<file path="config.mk">
export PLATFORM = asap7
export DESIGN_NAME = ads131a0x_spi_responder
export DESIGN_NICKNAME = d
export VERILOG_FILES = /design/src/rtl/ads131a0x_spi_responder.sv
export SDC_FILE = /design/constraint.sdc
export NUM_CORES = 1
export LEC_CHECK = 0
export BUFFER_PORTS_ARGS = -buffer_cell BUFx2_ASAP7_75t_R
export CORE_UTILIZATION = 45
export CORNER = WC
export DETAILED_ROUTE_END_ITERATION = 12
export SETUP_SLACK_MARGIN = 20.0
export SLEW_MARGIN = 20
export SYNTH_ARGS = -nofsm -noshare
export SYNTH_HDL_FRONTEND = slang
export SYNTH_SLANG_ARGS = --single-unit
</file>
<file path="constraint.sdc">
# times in ps, capacitances in fF
create_clock -name system_clock -period 2460 [get_ports system_clock]
set_clock_uncertainty 15 [all_clocks]
set_input_delay 369 -clock system_clock [delete_from_list [all_inputs] [get_ports system_clock]]
set_output_delay 369 -clock system_clock [all_outputs]
set_load 2 [all_outputs]
</file>
<file path="src/rtl/ads131a0x_spi_responder.sv">
// ADS131A0x SPI slave emulator: command decode, register file, lock/awake state,
// DRDY-paced synthetic conversions and a {response, channel words} readback frame.
module ads131a0x_spi_responder #(
  parameter int unsigned WORD_BITS   = 24,
  parameter int unsigned NUM_CH      = 4,
  parameter int unsigned DRDY_PERIOD = 50000,
  parameter logic [7:0]  DEVICE_ID   = 8'h04
) (
  input  logic        system_clock,
  input  logic        reset,
  input  logic        spi_sclk,
  input  logic        spi_cs,
  input  logic        spi_mosi,
  output logic        spi_miso,
  output logic        spi_drdy,
  output logic        frame_done,
  output logic [15:0] last_cmd
);

  localparam int unsigned FRAME_BITS = (1 + NUM_CH) * WORD_BITS;
  localparam int unsigned CNT_W      = $clog2(FRAME_BITS + 1);
  localparam int unsigned PER_W      = $clog2(DRDY_PERIOD);
  localparam int unsigned SMP_W      = WORD_BITS - 2;

  localparam logic [CNT_W-1:0] FRAME_C  = CNT_W'(FRAME_BITS);
  localparam logic [CNT_W-1:0] WORD_C   = CNT_W'(WORD_BITS);
  localparam logic [CNT_W-1:0] CMD_C    = CNT_W'(16);
  localparam logic [PER_W-1:0] PER_LAST = PER_W'(DRDY_PERIOD - 1);
  localparam logic [15:0]      READY    = {8'hFF, DEVICE_ID};

  localparam logic [1:0] IDLE   = 2'd0;
  localparam logic [1:0] SHIFT  = 2'd1;
  localparam logic [1:0] DECODE = 2'd2;

  logic [1:0]            sclk_s, cs_s, mosi_s;
  logic                  sclk_d, cs_d;
  logic [1:0]            state;
  logic [CNT_W-1:0]      bit_cnt;
  logic [FRAME_BITS-1:0] frame_sr, frame_load;
  logic [15:0]           cmd_sr, resp_reg, resp16;
  logic                  resp_null;
  logic                  locked, awake, overrun, ch_valid;
  logic [SMP_W-1:0]      sample;
  logic [PER_W-1:0]      per_cnt;
  logic [7:0]            regs [16];
  logic [7:0]            stat1, rd_data;
  logic [4:0]            addr;
  logic                  sclk_rise, sclk_fall, cs_rise, cs_fall, soft_rst;

  assign sclk_rise = sclk_s[1] & ~sclk_d;
  assign sclk_fall = ~sclk_s[1] & sclk_d;
  assign cs_rise   = cs_s[1] & ~cs_d;
  assign cs_fall   = ~cs_s[1] & cs_d;

  assign addr     = cmd_sr[12:8];
  assign rd_data  = addr[4] ? 8'h00 : regs[addr[3:0]];
  assign stat1    = {5'b0, overrun, awake, locked};
  // A pending NULL response is resolved at frame start so it reports live status.
  assign resp16   = resp_null ? {8'h22, stat1} : resp_reg;
  assign soft_rst = (state == DECODE) && (bit_cnt >= WORD_C) && (cmd_sr == 16'h0011);

  always_comb begin
    frame_load = '0;
    frame_load[FRAME_BITS-1 -: 16] = resp16;
    for (int unsigned k = 0; k < NUM_CH; k++) begin
      frame_load[(NUM_CH-1-k)*WORD_BITS +: WORD_BITS] = ch_valid ? {sample, 2'(k)} : '0;
    end
  end

  always_ff @(posedge system_clock or posedge reset) begin
    if (reset) begin
      sclk_s     <= '0;
      cs_s       <= '0;
      mosi_s     <= '0;
      sclk_d     <= 1'b0;
      cs_d       <= 1'b0;
      state      <= IDLE;
      bit_cnt    <= '0;
      frame_sr   <= '0;
      cmd_sr     <= '0;
      spi_miso   <= 1'b0;
      spi_drdy   <= 1'b1;
      frame_done <= 1'b0;
      last_cmd   <= '0;
      locked     <= 1'b1;
      awake      <= 1'b0;
      overrun    <= 1'b0;
      resp_reg   <= READY;
      resp_null  <= 1'b0;
      sample     <= '0;
      ch_valid   <= 1'b0;
      per_cnt    <= '0;
      for (int unsigned i = 0; i < 16; i++) regs[i] <= '0;
    end else begin
      sclk_s     <= {sclk_s[0], spi_sclk};
      cs_s       <= {cs_s[0], spi_cs};
      mosi_s     <= {mosi_s[0], spi_mosi};
      sclk_d     <= sclk_s[1];
      cs_d       <= cs_s[1];
      frame_done <= 1'b0;

      case (state)
        IDLE: begin
          spi_miso <= 1'b0;
          if (cs_fall) begin
            bit_cnt  <= '0;
            frame_sr <= frame_load;
            spi_miso <= frame_load[FRAME_BITS-1];
            spi_drdy <= 1'b1;
            overrun  <= 1'b0;
            state    <= SHIFT;
          end
        end
        SHIFT: begin
          if (cs_rise) begin
            state <= DECODE;
          end else begin
            if (sclk_rise && bit_cnt != '0) begin
              frame_sr <= frame_sr << 1;
              spi_miso <= (bit_cnt < FRAME_C) ? frame_sr[FRAME_BITS-2] : 1'b0;
            end
            if (sclk_fall && bit_cnt < FRAME_C) begin
              bit_cnt <= bit_cnt + CNT_W'(1);
              if (bit_cnt < CMD_C) cmd_sr <= {cmd_sr[14:0], mosi_s[1]};
            end
          end
        end
        DECODE: begin
          frame_done <= 1'b1;
          state      <= IDLE;
          if (bit_cnt >= WORD_C) begin
            last_cmd  <= cmd_sr;
            resp_null <= 1'b0;
            if (cmd_sr == 16'h0011) begin
              locked   <= 1'b1;
              awake    <= 1'b0;
              overrun  <= 1'b0;
              resp_reg <= READY;
              sample   <= '0;
              ch_valid <= 1'b0;
              per_cnt  <= '0;
              spi_drdy <= 1'b1;
              for (int unsigned i = 0; i < 16; i++) regs[i] <= '0;
            end else if (cmd_sr == 16'h0655) begin
              locked   <= 1'b0;
              resp_reg <= 16'h0655;
            end else if (cmd_sr[15:13] == 3'b001) begin
              resp_reg <= {3'b001, addr, rd_data};
            end else if (locked) begin
              resp_null <= 1'b1;
            end else if (cmd_sr == 16'h0555) begin
              locked   <= 1'b1;
              resp_reg <= 16'h0555;
            end else if (cmd_sr == 16'h0033) begin
              awake    <= 1'b1;
              resp_reg <= 16'h0033;
            end else if (cmd_sr == 16'h0022) begin
              awake    <= 1'b0;
              resp_reg <= 16'h0022;
            end else if (cmd_sr[15:13] == 3'b010) begin
              if (!addr[4]) regs[addr[3:0]] <= cmd_sr[7:0];
              resp_reg <= {3'b001, addr, addr[4] ? 8'h00 : cmd_sr[7:0]};
            end else begin
              resp_null <= 1'b1;
            end
          end
        end
        default: state <= IDLE;
      endcase

      // Placed after the frame FSM so a wrap on the CS-fall cycle wins over the DRDY release.
      if (!soft_rst) begin
        if (awake) begin
          if (per_cnt == PER_LAST) begin
            per_cnt  <= '0;
            sample   <= sample + SMP_W'(1);
            ch_valid <= 1'b1;
            spi_drdy <= 1'b0;
            if (!spi_drdy) overrun <= 1'b1;
          end else begin
            per_cnt <= per_cnt + PER_W'(1);
          end
        end else begin
          per_cnt  <= '0;
          spi_drdy <= 1'b1;
        end
      end
    end
  end

endmodule
</file>
==> impl_metrics.ini, run 1 <==
[outcome]
status = completed

[floorplanning]
core_area_um2 = 578.7
rows = 89
initial_core_util_pct = 45.25
pin_count = 24
die_h_um = 26.12
dieArea_um2 = 682.4
die_w_um = 26.12

[synthesis]
synth-warning-count = 1
syn_avg_cell_area_um2 = 0.1612
synth_area_leaders = DFFASRHQNx1 52%, OA211x2 7.8%, OAI22x1 6.3%
syn_area_um2 = 261.9
synth_top_area_cell = DFFASRHQNx1
ys_seq_elements = 357
netlist.area_leader.share_pct = 51.68
ys_seq_area_share_pct = 51.68
netlist_instances = 1625
yosysUniqueCellTypes = 42

[critical_path]
r2r-start = cmd_sr[8]
required_ps = 2536
rr_worst_depth = 8
cp-start-kind = flop
crit_buf_inv = 2
crit_cells = 8
cpPeakStageDelay_ps = 154
setup.worst_path.end_class = flop
critical_path.cell_chain = BUFx3 -> AND4x1 -> AND2x2 -> AND2x2 -> AOI21x1 -> OR3x1 -> BUFx2 -> OAI22x1
cpMostUsedCell = AND2x2
crit_type = flop to flop
crit_slowest_cell = DFFASRHQNx1
crit_family = simple AND/OR/NAND/NOR gates
timing.rr.end = regs[43]
arrival_ps = 970
cp_max_fo = 33
endpoint = regs[43]
rrSetupSlack_ps = 1566
startpoint = cmd_sr[8]

[finish]
diodes = 0
fillers = 2860
largest_reg_flops = 128
multi_input_area_um2 = 107.3
final_cell_mix = 357 x DFFASRHQNx1, 357 x TIEHIx1, 174 x OA211x2
drive_gt1_share_pct = 21.20
reg_top3 = regs: 128 flops, frame_sr: 119 flops, sample: 22 flops
largest_register = regs
fin_nets = 1912
seq_area_um2 = 135.3
areaGrowthSynthToFinish_pct = 8.786

[routing]
drtIter0Drc = 521
first_pass_iters = 4
wl_per_cell_um = 2.588
viasPerCell = 8.213
drt_wl_total_mm = 5.430
num_vias = 17230
antenna_left = 0
drc = 0

[global_routing]
grt_max_degree = 118
grt_pass1_vias = 14950
grt_pass1_wl_mm = 8.397
grt_usage_pct = 9.487
overflow = 0

[hold_path]
hp-class = flop to flop
hold_start = mosi_s[0]

[sta]
fin_setup_tns_ps = 0
worst_slew_pin_slew_ps = 266.4
slew-limit-headroom_pct = 16.73
setup_viol = 0
hold_viol = 0
final.period_utilization_pct = 36.36
fin_hold_ws_ps = 52.31
fin_crit_ps = 894.4
finalMaxSlewViolations = 0
rsz0062_at_grt = no
max_freq_ghz = 1.118

[clocking]
cts_hold_buf = 0
cts-htree-levels = 1
cts_tree = done
root_buffer = BUFx8
cts_resized = 0
cts_inserted_buffers = 21
cts.sinks = 357
clk_latency_ps = 134
clk_path_buf_depth = 3
cts_setup_buffers = 0
clkTransAtPathRegs_ps = 23

[placement]
port_buffers = 23
dp_hpwl_mm = 3.496
gp_congestion = 0.5705

[power]
p_per_area_nw_per_um2 = 1351
vdd_drop_max_mv = 0.6674
leakage_uw = 2.703

[job]
drv_cap = 0
worst min-delay path by stage:
stage,end,slack (ps),depth (start not counted)
global placement,mosi_s[1],53,1
global route,mosi_s[1],55,1
floorplan,cs_s[1],52,1
CTS,mosi_s[1],53,1
finish,mosi_s[1],52,1
detailed placement,mosi_s[1],53,1
where the power goes:
part	switching, µW	internal, µW	total, µW	leakage [µW]
Sequential	21.8	128	150	0.734
Clock	46.7	51.9	98.8	0.171
Combinational	76.5	57.7	136	1.80
Total	145	237	385	2.70
layout make-up:
cell class / instances / share of cell area (%)
clock inverter: 5 / 0.1638
timing repair buffer: 61 / 2.539
multi-input combinational: 975 / 37.68
tie: 357 / 5.481
inverter: 134 / 2.098
tap: 178 / 1.822
clock buffer: 31 / 2.713
sequential: 357 / 47.51
per-layer routing:
| metal | GRT usage (%) | wire (µm) | part of all wire [%] |
|---|---|---|---|
| M2 | 23.36 | 2124 | 39 |
| M3 | 20.19 | 2840 | 52 |
| M4 | 1.363 | 361 | 6.6 |
| M5 | 1.348 | 104 | 1.9 |
| M6 | 0 | 0 | 0 |
| M7 | 0 | 0 | 0 |
cell usage after synthesis (all sizes together):
library cell,count
DFFASRHQN,357
OA211,174
BUF,158
INV,134
NAND2,130
AOI21,125
OAI22,113
OR3,88
AND3,50
OA21,43
AO21,41
AND2,36
OAI21,23
AO32,22
OR4,22
AND4,18
NOR2,15
XOR2,14
OR2,13
OA33,12
AND5,9
OR5,7
XNOR2,6
AO221,2
AOI211,2
NAND3,2
OA221,2
AO211,1
AO31,1
AOI22,1
MAJ,1
NOR3,1
OA31,1
TIEHI,1
through the flow:
stage	power (µW)	worst slack [ps]	utilization, %	cell area, µm²	cells
floorplan	267.1	980.3	-	277.5	1981
global placement	282.7	1607	47.25	273.4	2050
detailed placement	283.5	1598	47.25	273.4	2050
CTS	382.3	1592	48.66	281.6	2086
global route	397.8	1552	49.22	284.9	2098
finish	384.9	1566	49.22	284.9	2098
logic make-up (layout without fill, tap and decap cells):
kind of cell,after synthesis,count (layout),synth area share [%]
AOI/OAI and AO/OA,563,563,26.07
xor gates and xnor gates,20,20,1.225
adders and majority gates,1,1,0.05011
buffers and inverters,292,231,7.316
DFF,357,357,51.68
other,1,357,0.01670
and+or+nand+nor,391,391,13.64
No activity file was read; power rests on OpenSTA's default activity.
==> inputs of run 2 (changes only) <==
==> constraint.sdc (replaced) <==
# times in ps, capacitances in fF
create_clock -name system_clock -period 771 [get_ports system_clock]
set_clock_uncertainty 15 [all_clocks]
set_input_delay 115.65 -clock system_clock [delete_from_list [all_inputs] [get_ports system_clock]]
set_output_delay 115.65 -clock system_clock [all_outputs]
set_load 2 [all_outputs]
==> run 2 against run 1 <==
Effect of this change: sequential share of layout area fell by 0.10 points; sequential power increased to 3.1 times the previous value; hold slack got worse by 36 ps; flip-flop and latch count is the same; power rose to 3.2 times the previous value; fmax increased by 34%; global-route usage about the same; cell count is 1.1% higher; clock-buffer cell count grew 1; via count rose by 0.62%; final area grew 0.21%; combinational power grew to 3.3 times the previous value; critical path type unchanged; critical endpoint is now regs[39]; largest power group unchanged.
==> impl_metrics.ini, run 2 (same netlist as run 1, synthesis figures left out) <==
[critical_path]
cp-start-kind = flop
cp_max_fo = 20
cpPeakStageDelay_ps = 138
crit_slowest_cell = AND3x1
required_ps = 868
crit_buf_inv = 0
crit_family = simple AND/OR/NAND/NOR gates
critical_path.cell_chain = AND4x1 -> AND2x2 -> AND2x2 -> AO21x1 -> AND3x1 -> OAI22x1
crit_type = flop to flop
arrival_ps = 766
setup.worst_path.end_class = flop
cpMostUsedCell = AND2x2

[routing]
drtIter0Drc = 503
num_vias = 17340
first_pass_iters = 4
antenna_left = 0
dr_wl_m3_mm = 2.743
wl_m4_um = 448
drc = 0
viasPerCell = 8.174
wl_m2_mm = 2.058
wl_per_cell_um = 2.539
drt_wl_total_mm = 5.386

[global_routing]
grt_usage_pct = 9.440
grt_max_degree = 79
grt_pass1_wl_mm = 8.363
grt_pass1_vias = 15170
overflow = 0

[floorplanning]
die_h_um = 26.12
dieArea_um2 = 682.4
pin_count = 24
rows = 89
core_area_um2 = 578.7
die_w_um = 26.12
initial_core_util_pct = 45.25

[sta]
slew-limit-headroom_pct = 26.75
setup_viol = 0
final.period_utilization_pct = 86.82
finalMaxSlewViolations = 0
max_freq_ghz = 1.494
layout_setup_ws_ps = 101.6
fin_crit_ps = 669.4
hold_viol = 0
fin_setup_tns_ps = 0
rsz0062_at_grt = no
worst_slew_pin_slew_ps = 234.4

[outcome]
status = completed

[power]
power.total_uw = 1234
sw_frac_of_total_pct = 37.63
p_int_uw = 767.3
p_sw_uw = 464.5
combPwrFrac_pct = 35.9
pwr-share-seq_pct = 37.4
vdd_drop_max_mv = 1.626
leakage_uw = 2.696
p_clk_share_pct = 26.7
p_per_area_nw_per_um2 = 4324

[finish]
largest_reg_flops = 128
fin_nets = 1935
reg_top3 = regs: 128 flops, frame_sr: 119 flops, sample: 22 flops
final_cell_mix = 357 x DFFASRHQNx1, 357 x TIEHIx1, 174 x OA211x2
areaGrowthSynthToFinish_pct = 9.020
final_core_util_pct = 49.33
final_cells = 2121
diodes = 0
drive_gt1_share_pct = 22.13
largest_register = regs

[clocking]
cts_tree = done
root_buffer = BUFx8
clk_latency_ps = 133
cts-htree-levels = 1
clk_path_buf_depth = 3
cts.sinks = 357
clkTransAtPathRegs_ps = 21
cts_hold_buf = 7
cts_inserted_buffers = 22
cts_resized = 0
cts_setup_buffers = 0

[placement]
port_buffers = 23
placed_cells = 2075
gp_congestion = 0.5793
dp_hpwl_mm = 3.608
pre_cts_ws_ps = 116.4

[job]
drv_cap = 0

[hold_path]
hp-class = primary input to asynchronous set/reset pin
==> run 2: cell count changes in the layout (fill, tap and decap cells not counted), moves of 2 or more <==
| cell | delta |
|---|---|
| BUFx16f | -4 |
| BUFx2 | +26 |
| BUFx3 | +4 |
| BUFx5 | -3 |
| BUFx6f | +2 |
| INVx3 | +2 |
| INVx4 | -2 |
==> run 2: worst reg2reg max path: cells and delay by family, from the launching register on <==
kind            cells  stage delay [ps]
compound gates      2              179
simple gates        4              347
flops               1              108
==> run 2: worst paths after layout <==
path                       cells past startpoint  slack, ps  startpoint         to
min                                            3         16       reset  mosi_s[0]
min reg2reg                                    1         49     cs_s[0]    cs_s[1]
max reg2reg                                    6        102  cmd_sr[11]   regs[39]
max                                            6        102  cmd_sr[11]   regs[39]
min in group system_clock                      3         21      spi_cs    cs_s[0]
max in group asynchronous                      4        443       reset   spi_drdy
==> run 2: final cells by class <==
class | count | area, µm²
multi-input combinational | 975 | 107.3
fill | 2903 | 293.2
inverter | 134 | 6.080
tap | 178 | 5.190
sequential | 357 | 135.3
clock buffer | 32 | 8.427
clock inverter | 5 | 0.3937
tie | 357 | 15.62
timing repair buffer | 83 | 7.115
==> run 2: through the flow <==
step                      hold slack (ps)  cell area (µm²)
final                               16.33            285.5
after global routing                10.84            285.5
after CTS                           11.15            284.8
after detailed placement            53.25            275.5
after global placement              52.75            275.5
after floorplan                     52.23            277.5
==> run 2: per-layer routing <==
metal  share of wire, %  GRT usage, %
M7                    0             0
M3                   51         19.55
M5                  2.5         1.817
M6                    0             0
M4                  8.3         1.466
M2                   38         23.38
==> run 2: power groups by stage <==
stage          clock [µW]  sequential, µW  combinational (µW)
2_1_floorplan           0             460                 386
3_3_place_gp            0             468                 436
3_5_place_dp            0             468                 438
4_1_cts               334             462                 440
5_1_grt               347             466                 463
6_report              330             462                 443
